### src/rtl/pool_frame_sched.sv
// Frame scheduler for the max-pool row datapath: sequences ce/sel/load_sr/rst_m/op_en
// over P-row bands, feature maps and channels. Optional stall counter: POOL_FRAME_SCHED_PERF_EN.
module pool_frame_sched #(
  parameter int M      = 6,
  parameter int P      = 2,
  parameter int N_ROWS = 6,
  parameter int CH     = 1,
  parameter int CW     = 9
) (
  input  logic        clk,
  input  logic        master_rst_n,
  input  logic        start,
  input  logic        in_valid,
  output logic        in_ready,
  input  logic        out_ready,
  output logic        ce,
  output logic [1:0]  sel,
  output logic        load_sr,
  output logic        rst_m,
  output logic        op_en,
  output logic        busy,
  output logic        frame_done
`ifdef POOL_FRAME_SCHED_PERF_EN
  ,
  output logic [15:0] stall_cnt
`endif
);

  if ((M % P) != 0 || (N_ROWS % P) != 0) begin : g_cfg_err
    $error("pool_frame_sched: M and N_ROWS must be multiples of P");
  end

  localparam logic [CW-1:0] P_C       = CW'(P);
  localparam logic [CW-1:0] P_LAST    = CW'(P - 1);
  localparam logic [CW-1:0] COL_LAST  = CW'(M - 1);
  localparam logic [CW-1:0] BAND_LAST = CW'(N_ROWS / P - 1);
  localparam logic [CW-1:0] CHN_LAST  = CW'(CH - 1);

  typedef enum logic [1:0] {IDLE, RUN, HOLD, DONE} state_t;

  state_t        state, state_nx;
  logic [CW-1:0] col, rib, band, chn, ph;
  logic          col_end, rib_end, band_end, chn_end;
  logic          close_win, last_win, last_pend;

  assign ph       = col % P_C;
  assign col_end  = (col == COL_LAST);
  assign rib_end  = (rib == P_LAST);
  assign band_end = (band == BAND_LAST);
  assign chn_end  = (chn == CHN_LAST);

  // An unacknowledged result blocks input; the final result also blocks the next beat.
  always_comb begin
    state_nx = state;
    in_ready = 1'b0;
    busy     = 1'b0;
    case (state)
      IDLE: if (start) state_nx = RUN;
      RUN: begin
        busy     = 1'b1;
        in_ready = !(op_en && (!out_ready || last_pend));
        if (op_en && out_ready && last_pend) state_nx = DONE;
        else if (op_en && !out_ready)        state_nx = HOLD;
      end
      HOLD: begin
        busy = 1'b1;
        if (out_ready) state_nx = last_pend ? DONE : RUN;
      end
      DONE:    state_nx = IDLE;
      default: state_nx = IDLE;
    endcase
  end

  always_comb begin
    ce      = in_valid && in_ready;
    sel     = 2'b00;
    load_sr = 1'b0;
    if (ce) begin
      if (ph == '0) sel = (rib == '0) ? 2'b10 : 2'b01;
      load_sr = (ph == P_LAST);
    end
    close_win = load_sr && rib_end;
    rst_m     = close_win;
    last_win  = close_win && col_end && band_end && chn_end;
  end

  always_ff @(posedge clk or negedge master_rst_n) begin
    if (!master_rst_n) begin
      state      <= IDLE;
      op_en      <= 1'b0;
      frame_done <= 1'b0;
      last_pend  <= 1'b0;
      col        <= '0;
      rib        <= '0;
      band       <= '0;
      chn        <= '0;
    end else begin
      state      <= state_nx;
      op_en      <= close_win || (op_en && !out_ready);
      frame_done <= (state == DONE);
      if (last_win)                last_pend <= 1'b1;
      else if (op_en && out_ready) last_pend <= 1'b0;
      if (ce) begin
        if (!col_end) begin
          col <= col + 1'b1;
        end else begin
          col <= '0;
          if (!rib_end) begin
            rib <= rib + 1'b1;
          end else begin
            rib <= '0;
            if (!band_end) begin
              band <= band + 1'b1;
            end else begin
              band <= '0;
              chn  <= chn_end ? '0 : chn + 1'b1;
            end
          end
        end
      end
    end
  end

`ifdef POOL_FRAME_SCHED_PERF_EN
  function automatic logic [15:0] sat_inc(input logic [15:0] v);
    return (v == 16'hFFFF) ? v : v + 16'd1;
  endfunction

  always_ff @(posedge clk or negedge master_rst_n) begin
    if (!master_rst_n)                 stall_cnt <= '0;
    else if (state == IDLE && start)   stall_cnt <= '0;
    else if (busy && !in_ready)        stall_cnt <= sat_inc(stall_cnt);
  end
`endif

endmodule
### config.mk
export PLATFORM = asap7
export DESIGN_NAME = pool_frame_sched
export DESIGN_NICKNAME = d
export VERILOG_FILES = /design/src/rtl/pool_frame_sched.sv
export SDC_FILE = /design/constraint.sdc
export NUM_CORES = 1
export LEC_CHECK = 0
export ABC_CLOCK_PERIOD_IN_PS = 230
export BUFFER_PORTS_ARGS = -buffer_cell BUFx4_ASAP7_75t_R
export CAP_MARGIN = 0
export CORE_ASPECT_RATIO = 1.25
export CORE_UTILIZATION = 45
export CORNER = BC
export DETAILED_ROUTE_END_ITERATION = 7
export PLACE_DENSITY = 0.74
export SYNTH_ARGS = -nofsm -noshare
export SYNTH_HDL_FRONTEND = slang
export SYNTH_SLANG_ARGS = --single-unit
### constraint.sdc
# times in ps, capacitances in fF
create_clock -name clk -period 230 [get_ports clk]
set_clock_uncertainty 5 [all_clocks]
set_input_delay 23 -clock clk [delete_from_list [all_inputs] [get_ports clk]]
set_output_delay 23 -clock clk [all_outputs]
set_load 1 [all_outputs]
Yosys cells after proc, flatten, opt, wreduce, memory -nomap -nowiden
Cells that the tools add are included.
Operators by class
  add/sub/neg operators: 4
  $mul: 0
  divide/modulo/power cells: 0
  order comparisons: 0
  equality and inequality tests: 9
  shift-type cells: 0
  mux-type cells: 18
  bitwise gates (word level): 0
  reduce and logical (&&, ||, !) cells: 23
Operator list (number)
  $add 9x1->9 const B: 4
  $mux 9: 4
  $logic_not 9->1: 3
  $mux 2: 8
  $eq 9x1->1 const B: 1
  $eq 9x2->1 const B: 1
  $eq 9x3->1 const B: 1
  $logic_and 1x1->1: 9
  $pmux 2 s4: 1
  $reduce_and 3->1: 2
  $mux 1: 5
  $eq 2x2->1 const B: 2
  $ne 2x2->1 const B: 2
  $reduce_and 4->1: 1
  $ne 3x3->1 const B: 1
  $eq 2x1->1 const B: 1
  $logic_not 1->1: 2
  $logic_not 2->1: 1
  $logic_or 1x1->1: 2
  $reduce_and 2->1: 1
  $reduce_bool 2->1: 1
  $reduce_or 2->1: 1
Word-level totals
  bits in registers: 41
  latch bits: 0
  bits in writable memories: 0
  bits in read-only memories: 0
  input bits: 5
  memories: 0

Logic depth before layout (Yosys ltp)
Gate-level depths: netlist of run 1.
  depth after elaboration: 12
  gate-level depth with buffers: 7

Worst setup path after synthesis of run 1
OpenSTA, ideal clock, no wires.
  kind: reg-to-reg
  from: reg last_pend
  to: reg col[8]
  library setup time: 14.7 ps
  arrival time: 202.0 ps
  required time: 210.3 ps
  slack: 8.4 ps
  stages on the path, launching flop included: 7
  buffers on the path: 1
  clock period less this slack: 221.6 ps
  cells stage by stage: DFFASRHQNx1 AOI21x1 OR5x1 BUFx3 OR5x1 OR3x1 XOR2x2
Between the ends
  longest elaborated chain between the ends: 5
Ends and longest elaborated chain
  start, declared: RTL line 44  | logic close_win, last_win, last_pend;
  start signal, assigned: RTL line 92  | last_pend <= 1'b0;
  start signal, assigned: RTL line 101  | if (last_win) last_pend <= 1'b1;
  start signal, assigned: RTL line 102  | else if (op_en && out_ready) last_pend <= 1'b0;
  $logic_or 1x1->1: RTL line 61  | in_ready = !(op_en && (!out_ready || last_pend));
  $logic_and 1x1->1: RTL line 61
  $logic_not 1->1: RTL line 61
  $mux 1: RTL line 57  | case (state)
  $logic_and 1x1->1: RTL line 75  | ce = in_valid && in_ready;
  end signal, assigned: RTL line 105  | col <= col + 1'b1;
  end, declared: RTL line 42  | logic [CW-1:0] col, rib, band, chn, ph;
Every way passes these cells.
A chain may end at the register's enable or synchronous reset.

Worst setup path in the final report of run 1
  from: reg rib[6]
  to: out rst_m
Between the ends
  longest elaborated chain between the ends: 2
Ends and longest elaborated chain
  start, declared: RTL line 42
  start signal, assigned: RTL line 109  | rib <= rib + 1'b1;
  $eq 9x1->1: RTL line 48  | assign rib_end = (rib == P_LAST);
  $logic_and 1x1->1: RTL line 82  | close_win = load_sr && rib_end;
  end, declared: RTL line 19  | output logic rst_m,
Every way passes these cells.

==> out/metrics.yaml, run 1 <==
crit_type: "register to primary output"
fin_nets: 286
hold_class: "input port to register"
die_h_um: 11.4
clock-sinks: 41
area_growth_pct: 27.2
num_vias: 2054
synth_top_cell_by_area: "DFFASRHQNx1"
drt-m2-wl_um: 186
core_area_sq_um: 68.4
powerDensity_mw_per_mm2: 15900
yosysWarnings: 1
grt.total_usage_pct: 6.00
grt_pass1_vias: 1904
drv_cap: 0
routedWlPerCell_um: 1.41
synth_seq_area_share_pct: 49.2
timing.slew.headroom_pct: 75.3
cts.clk_slew.worst_paths_ps: 26
endpoint_kind: "primary output"
place_ws_ps: 11.3
gp_congestion: 0.553
cts_htree_levels: 2
status: "finished clean"
grt_pass1_wl_um: 833
reg2regPathDepth: 5
worstPathRequired_ps: 202
syn_area_sq_um: 31.6
gr-total-overflow: 0
cts_root_buffer: "BUFx2"
detail-route-antenna-nets: 0
wl_m4_um: 33
worstPathArrival_ps: 196
cp_max_fo: 5
hold_depth: 3
synth_cell_types: 29
yosysMostFrequentCell: "DFFASRHQNx1"
dp_cells: 328
ys_seq_elements: 41
dp.final_hpwl_um: 358
synthTopCellsByArea: "DFFASRHQNx1 (49%), XNOR2x2 (7.1%), XOR2x2 (4.6%), INVx1 (3.3%), AND3x1 (3.0%)"
final_cell_area_sq_um: 40.2
worst_slack_ps: 5.99
cts_tree: "done"
tns_ps: 0
final-setup-viol-count: 0
m3_length_um: 261
clock_path_buffers: 2
synth.avg_cell_area_sq_um: 0.164
irDropWorstVdd_mv: 4.17
fin_crit_sh_pct: 97.4
post-route-util_pct: 58.7
postPlaceCellArea_sq_um: 37.8
hold_ws_ps: 1.95
via_per_inst: 5.87
hold_viol: 0
ff_latch_area_sq_um: 15.5
rows: 34
p_leak_nw: 23.1
fp.dieW_um: 9.49
dieArea_sq_um: 108
firstDrtPassIters: 3
port_buffers: 13
synth_cells: 193
cts_buffers: 5
clock_latency_ps: 39
synth_common_cells: "DFFASRHQNx1 (41), INVx1 (24), XNOR2x2 (14)"
setup.worst_path.start_class: "register"
yosysTopAreaCellShare_pct: 49.2
maxSlewViolCount: 0
remaining_drc_errors: 0
io_pins: 14
fillers: 341
initial_utilization_pct: 46.2
fin_crit_ps: 224
tightest_slew_ps: 79.1
ys.flop_type: "DFFASRHQNx1"
p_total_mw: 0.640
antenna_cells: 0
wirelength_um: 494
max_freq_mhz: 4460
drive_gt1_share_pct: 36.5
synthArstFlopShare_pct: 100
final_cells: 350
multi_input_area_sq_um: 14.4
drtIter0Drc: 26
grt_max_degree: 41
-- final timing paths --
kind | startpoint | end | slack (ps)
worst max-delay path | rib[6] | rst_m | 6
worst max register to register | col[7] | chn[8] | 7
worst min register to register | chn[8] | chn[8] | 35
worst min-delay path | out_ready | state[1] | 2
max in group asynchronous | master_rst_n | band[4] | 167
min in group asynchronous | master_rst_n | band[8] | 9
-- flip-flops by register name, indices dropped and copies added, names as in the netlist --
register,cells
band,9
chn,9
col,9
rib,9
state,2
frame_done,1
last_pend,1
op_en,1
-- cell usage in the layout, fill, tap and decap left out --
master       count
OR2x4            1
BUFx4f           1
INVx1           24
XNOR2x1          3
AND5x2           4
BUFx2            9
TIEHIx1         41
AND2x2          10
AND4x1           7
BUFx3           30
OR2x2            1
OR4x1            2
AND5x1           7
BUFx12           1
OAI21x1          7
OR5x1            2
AND3x1          11
OA21x2           1
XOR2x2           9
OR5x2            1
AND4x2           4
OR3x1           10
BUFx4           12
BUFx6f           1
DFFASRHQNx1     41
NOR2x1           9
NAND2x1          3
XNOR2x2         14
NAND3x1          1
AOI211x1         1
AOI21x1          6
BUFx8            2
AO21x1           4
OA211x2          2
-- worst max-delay path, cell delays in order, from the launching register on --
cell	delay [ps]
DFFASRHQNx1	46
AND4x1	30
AND5x2	33
AND4x2	32
BUFx4f	15
-- what timing repair did --
item / CTS / global route
hold endpoints to repair: 42 / 0
hold buffers: 4 / 0
setup endpoints to repair: 3 / 4
pin swaps: 1 / 5
setup buffers: 6 / 4
resized for setup: 1 / 3
-- layer usage --
| metal | GRT usage [%] | share of wire, % |
|---|---|---|
| M3 | 12.6 | 53 |
| M4 | 1.42 | 6.7 |
| M7 | 0 | 0 |
| M2 | 13.1 | 38 |
| M5 | 2.08 | 2.4 |
| M6 | 0 | 0 |
-- cell families (layout without fill, tap and decap cells) --
group,count (synthesis),after routing,synth area share (%)
XOR/XNOR,26,26,13.3
buffers and inverters,31,80,5.49
AO/OA/AOI/OAI,21,21,7.53
AND/OR/NAND/NOR,73,73,24.3
other,1,41,0.139
flip-flops,41,41,49.2
-- power by group --
group	internal (mW)	switching, mW
logic	0.0908	0.0736
registers	0.266	0.0273
clock network	0.0977	0.0848
total	0.454	0.186
-- layout make-up --
type	instances	share of cell area, %
well taps	68	4.94
repair buffers	48	11.0
inverters	24	2.61
multi-input cells	120	36.0
clock buffers	8	2.36
tie cells	41	4.46
flip-flops and latches	41	38.7
Note: power is estimated with default switching activity, not from simulation.
==> run 2: changes to the inputs <==
CORE_MARGIN = 0.75   (was default)
RECOVER_POWER = 100   (was default)
==> run 2 against run 1 <==
Via count shrank 0.83%. First-iteration DRC count shrank 3.8%. Power shrank 8.5%. Sequential share of layout area grew 0.38 points. Clock-buffer cell count shrank 1. Sequential power is essentially flat. Worst setup slack lost 2.9 ps.
==> out/metrics.yaml, run 2 (synthesis gave the netlist of run 1 again) <==
status: "finished clean"
wirelength_um: 487
setup.worst_path.start_class: "register"
reg2reg_slack_ps: 3
hold_viol: 0
cp_max_fo: 6
cts_tree: "done"
cts.clk_slew.worst_paths_ps: 26
die_h_um: 10.9
pwr-share-clk_pct: 23.5
switching_power_mw: 0.181
grt.total_usage_pct: 6.68
routedWlPerCell_um: 1.39
endpoint_kind: "register"
cts_htree_levels: 2
grt_max_degree: 42
tightest_slew_ps: 139
grt_pass1_vias: 1991
worstPathRequired_ps: 255
clock_path_buffers: 2
final-setup-viol-count: 0
fillers: 357
core_area_sq_um: 68.4
hold_end: "state[1]"
internal-power_mw: 0.405
cts_buffers: 5
place_ws_ps: 10.4
fin_crit_sh_pct: 98.7
hold_ws_ps: 13.0
reg2regPathDepth: 6
dieArea_sq_um: 97.7
ff_latch_area_sq_um: 15.5
tns_ps: 0
hold_class: "input port to register"
detail-route-antenna-nets: 0
hold_depth: 4
area_growth_pct: 25.9
multi_input_area_sq_um: 14.4
postPlaceCellArea_sq_um: 37.8
max_freq_mhz: 4410
worstPathArrival_ps: 252
pwr-share-comb_pct: 26.5
final_cell_area_sq_um: 39.8
powerDensity_mw_per_mm2: 14700
initial_utilization_pct: 46.2
p_sw_share_pct: 30.9
p_leak_nw: 22.7
p_seq_share_pct: 50.0
irDropWorstVdd_mv: 4.42
p_total_mw: 0.586
drtIter0Drc: 25
maxSlewViolCount: 0
clock_latency_ps: 39
rows: 34
via_per_inst: 5.82
gr-total-overflow: 0
timing.slew.headroom_pct: 56.5
fin_nets: 287
antenna_cells: 0
rsz0062_at_grt: "false"
fin_crit_ps: 227
num_vias: 2037
drive_gt1_share_pct: 36.2
fp.dieW_um: 8.99
worst_slack_ps: 3.08
r2r-start: "last_pend"
port_buffers: 13
hold_start: "out_ready"
timing.rr.end: "col[8]"
io_pins: 14
firstDrtPassIters: 4
gp_congestion: 0.554
crit_type: "register to register"
dp.final_hpwl_um: 352
grt_pass1_wl_um: 841
drv_cap: 0
most-common-layout-cells: "DFFASRHQNx1 (41), TIEHIx1 (41), BUFx3 (26)"
cts_root_buffer: "BUFx2"
remaining_drc_errors: 0
clock-sinks: 41
## run 2: layout make-up
type	instances	share of cell area, %
multi-input combinational	120	36.3
clock buffer	7	1.54
tap	68	4.99
sequential	41	39.1
inverter	24	2.64
tie	41	4.51
timing repair buffer	49	11.0
## run 2: worst max path at each step
| stage | start | end | slack [ps] | depth (start not counted) |
|---|---|---|---|---|
| after global placement | band[5] | chn[8] | 11 | 5 |
| after CTS | op_en | col[8] | 1 | 6 |
| final | last_pend | col[8] | 3 | 6 |
| after detailed placement | band[5] | chn[8] | 10 | 5 |
| after floorplan | last_pend | col[8] | 8 | 6 |
| after global routing | last_pend | col[8] | 0.2 | 6 |
## run 2: critical path: stages (launching register included)
cell and delay, ps:
DFFASRHQNx1 48, BUFx3 17, AOI21x1 7, OR5x1 49, OR5x1 40, OR3x1 25
XOR2x2 25
## run 2: layer usage
| layer | track usage, % | vias up | routed length [um] |
|---|---|---|---|
| M4 | 1.95 | 13 | 27 |
| M7 | 0 | - | 0 |
| M3 | 13.7 | 77 | 258 |
| M5 | 2.57 | 0 | 13 |
| M6 | 0 | 0 | 0 |
| M2 | 14.4 | 1154 | 187 |
| M1 | - | 793 | - |
## run 2: power groups by stage
stage | registers, mW | clock network (mW) | logic (mW)
final | 0.293 | 0.138 | 0.155
after global routing | 0.296 | 0.146 | 0.162
after CTS | 0.293 | 0.139 | 0.155
after detailed placement | 0.300 | 0 | 0.154
after floorplan | 0.304 | 0 | 0.111
after global placement | 0.300 | 0 | 0.152
## run 2: through the flow
stage	util, %	std cells
2_1_floorplan	-	233
3_3_place_gp	55.2	328
3_5_place_dp	55.2	328
4_1_cts	57.5	344
5_1_grt	58.1	350
6_report	58.1	350
## run 2: what timing repair did
action                                  in CTS  in global routing
gates resized for setup                      1                  2
endpoints found under the hold margin       42                  2
endpoints found under the setup margin       3                  5
pin swaps                                    3                  3
setup buffers                                7                  4
hold buffers                                 2                  2
==> run 3: changes to the inputs <==
SETUP_SLACK_MARGIN = 5.0   (was default)
==> run 3 against run 2 <==
Critical path depth is the same. Critical endpoint unchanged. Worst setup slack better by 3.6 ps. Non-clock buffer count increased by 9.
==> out/metrics.yaml, run 3 (synthesis gave the netlist of run 1 again) <==
final-setup-viol-count: 0
pwr-share-comb_pct: 29.0
irDropWorstVdd_mv: 4.86
endpoint_kind: "register"
hold_viol: 0
gr-total-overflow: 0
die_h_um: 10.9
reg2regPathDepth: 6
cp_slowest_stage_delay_ps: 47
drtIter0Drc: 26
p_leak_nw: 23.6
fin_nets: 296
grt_max_degree: 42
hold_class: "input port to register"
io_pins: 14
cp-startpoint: "last_pend"
clock-sinks: 41
cts.clk_slew.worst_paths_ps: 25
fillers: 352
clock_path_buffers: 2
p_seq_share_pct: 48.4
powerDensity_mw_per_mm2: 14900
firstDrtPassIters: 4
clock_latency_ps: 39
worstPathArrival_ps: 247
detail-route-antenna-nets: 0
setup.worst_path.start_class: "register"
ff_latch_area_sq_um: 15.5
crit_end: "col[8]"
grt_pass1_wl_um: 845
wirelength_um: 502
p_sw_share_pct: 30.5
num_vias: 2114
dieArea_sq_um: 97.7
path_cells: "BUFx2, AOI21x1, OR5x2, OR5x1, OR3x1, XOR2x2"
port_buffers: 13
routedWlPerCell_um: 1.40
core_area_sq_um: 68.4
reg2reg_slack_ps: 7
r2r-start: "last_pend"
timing.rr.end: "col[8]"
p_total_mw: 0.604
fp.dieW_um: 8.99
cts_htree_levels: 2
gp_congestion: 0.554
most-common-layout-cells: "DFFASRHQNx1 (41), TIEHIx1 (41), BUFx3 (31)"
grt_pass1_vias: 2001
switching_power_mw: 0.184
tns_ps: 0
tightest_slew_ps: 141
worstPathRequired_ps: 254
remaining_drc_errors: 0
drv_cap: 0
antenna_cells: 0
maxSlewViolCount: 0
cts_buffers: 5
multi_input_area_sq_um: 14.4
cts_tree: "done"
status: "finished clean"
crit_family: "simple AND/OR/NAND/NOR gates"
cp_max_fo: 6
grt.total_usage_pct: 6.71
crit_type: "register to register"
dp.final_hpwl_um: 352
cp_num_buf_inv: 1
drive_gt1_share_pct: 38.5
critPathSlowestCell: "DFFASRHQNx1"
area_growth_pct: 28.5
fin_crit_sh_pct: 97.1
initial_utilization_pct: 46.2
via_per_inst: 5.89
internal-power_mw: 0.420
cts_root_buffer: "BUFx2"
path_depth: 6
fin_crit_ps: 223
rows: 34
pwr-share-clk_pct: 22.6
timing.slew.headroom_pct: 55.9
rsz0062_at_grt: "true"
max_freq_mhz: 4480
-- run 3: cell count changes in the layout (fill, tap and decap cells not counted) --
cell and delta:
BUFx4f -1, OR5x1 -1, OR5x2 +1, BUFx6f +2, BUFx3 +5, BUFx2 +4
BUFx4 -1
-- run 3: power by group through the flow --
stage / Combinational (mW) / Clock, mW / Sequential (mW)
detailed placement: 0.154 / 0 / 0.300
global placement: 0.152 / 0 / 0.300
global route: 0.183 / 0.147 / 0.294
CTS: 0.156 / 0.139 / 0.293
floorplan: 0.111 / 0 / 0.304
finish: 0.175 / 0.137 / 0.292
-- run 3: worst min-delay path by stage --
| stage | from | to | slack (ps) | cells after the start |
|---|---|---|---|---|
| after global routing | out_ready | op_en | 0.5 | 3 |
| after CTS | master_rst_n | band[5] | 0.6 | 2 |
| final | out_ready | op_en | 3 | 3 |
| after detailed placement | master_rst_n | band[5] | 34 | 1 |
| after floorplan | master_rst_n | band[0] | 1 | 0 |
| after global placement | master_rst_n | band[5] | 34 | 1 |
-- run 3: layer usage --
metal / wire length [um] / share of wire [%] / vias to the layer above / global-route usage, %
M6: 0 / 0 / 0 / 0
M3: 269 / 54 / 80 / 13.7
M4: 26 / 5.2 / 15 / 1.86
M1: - / - / 811 / -
M7: 0 / 0 / - / 0
M2: 191 / 38 / 1208 / 14.5
M5: 14 / 2.8 / 0 / 2.66
-- run 3: cell type report --
class | instances | share of cell area (%)
flip-flops and latches | 41 | 38.3
multi-input cells | 120 | 35.6
repair buffers | 58 | 12.7
well taps | 68 | 4.89
tie cells | 41 | 4.42
inverters | 24 | 2.59
clock buffers | 7 | 1.51
-- run 3: worst register-to-register path, stage delays in order, from the launching register on --
cell and delay [ps]:
DFFASRHQNx1 47, BUFx2 19, AOI21x1 8, OR5x2 46
OR5x1 38, OR3x1 25, XOR2x2 26
-- run 3: stage by stage --
stage	std cells	util (%)	worst slack, ps	hold WS, ps	instance area (sq um)
6_report	359	59.3	6.70	2.62	40.6
5_1_grt	359	59.3	3.06	0.472	40.6
4_1_cts	346	57.8	3.72	0.560	39.5
3_5_place_dp	328	55.2	10.4	33.8	37.8
3_3_place_gp	328	55.2	11.3	34.0	37.8
2_1_floorplan	233	-	8.37	1.10	33.3
-- run 3: timing repair --
item,4_1_cts,5_1_grt
endpoints found under the hold margin,42,1
gates resized for setup,2,5
pin swaps,5,8
setup buffers,9,12
hold buffers,2,1
endpoints found under the setup margin,3,10
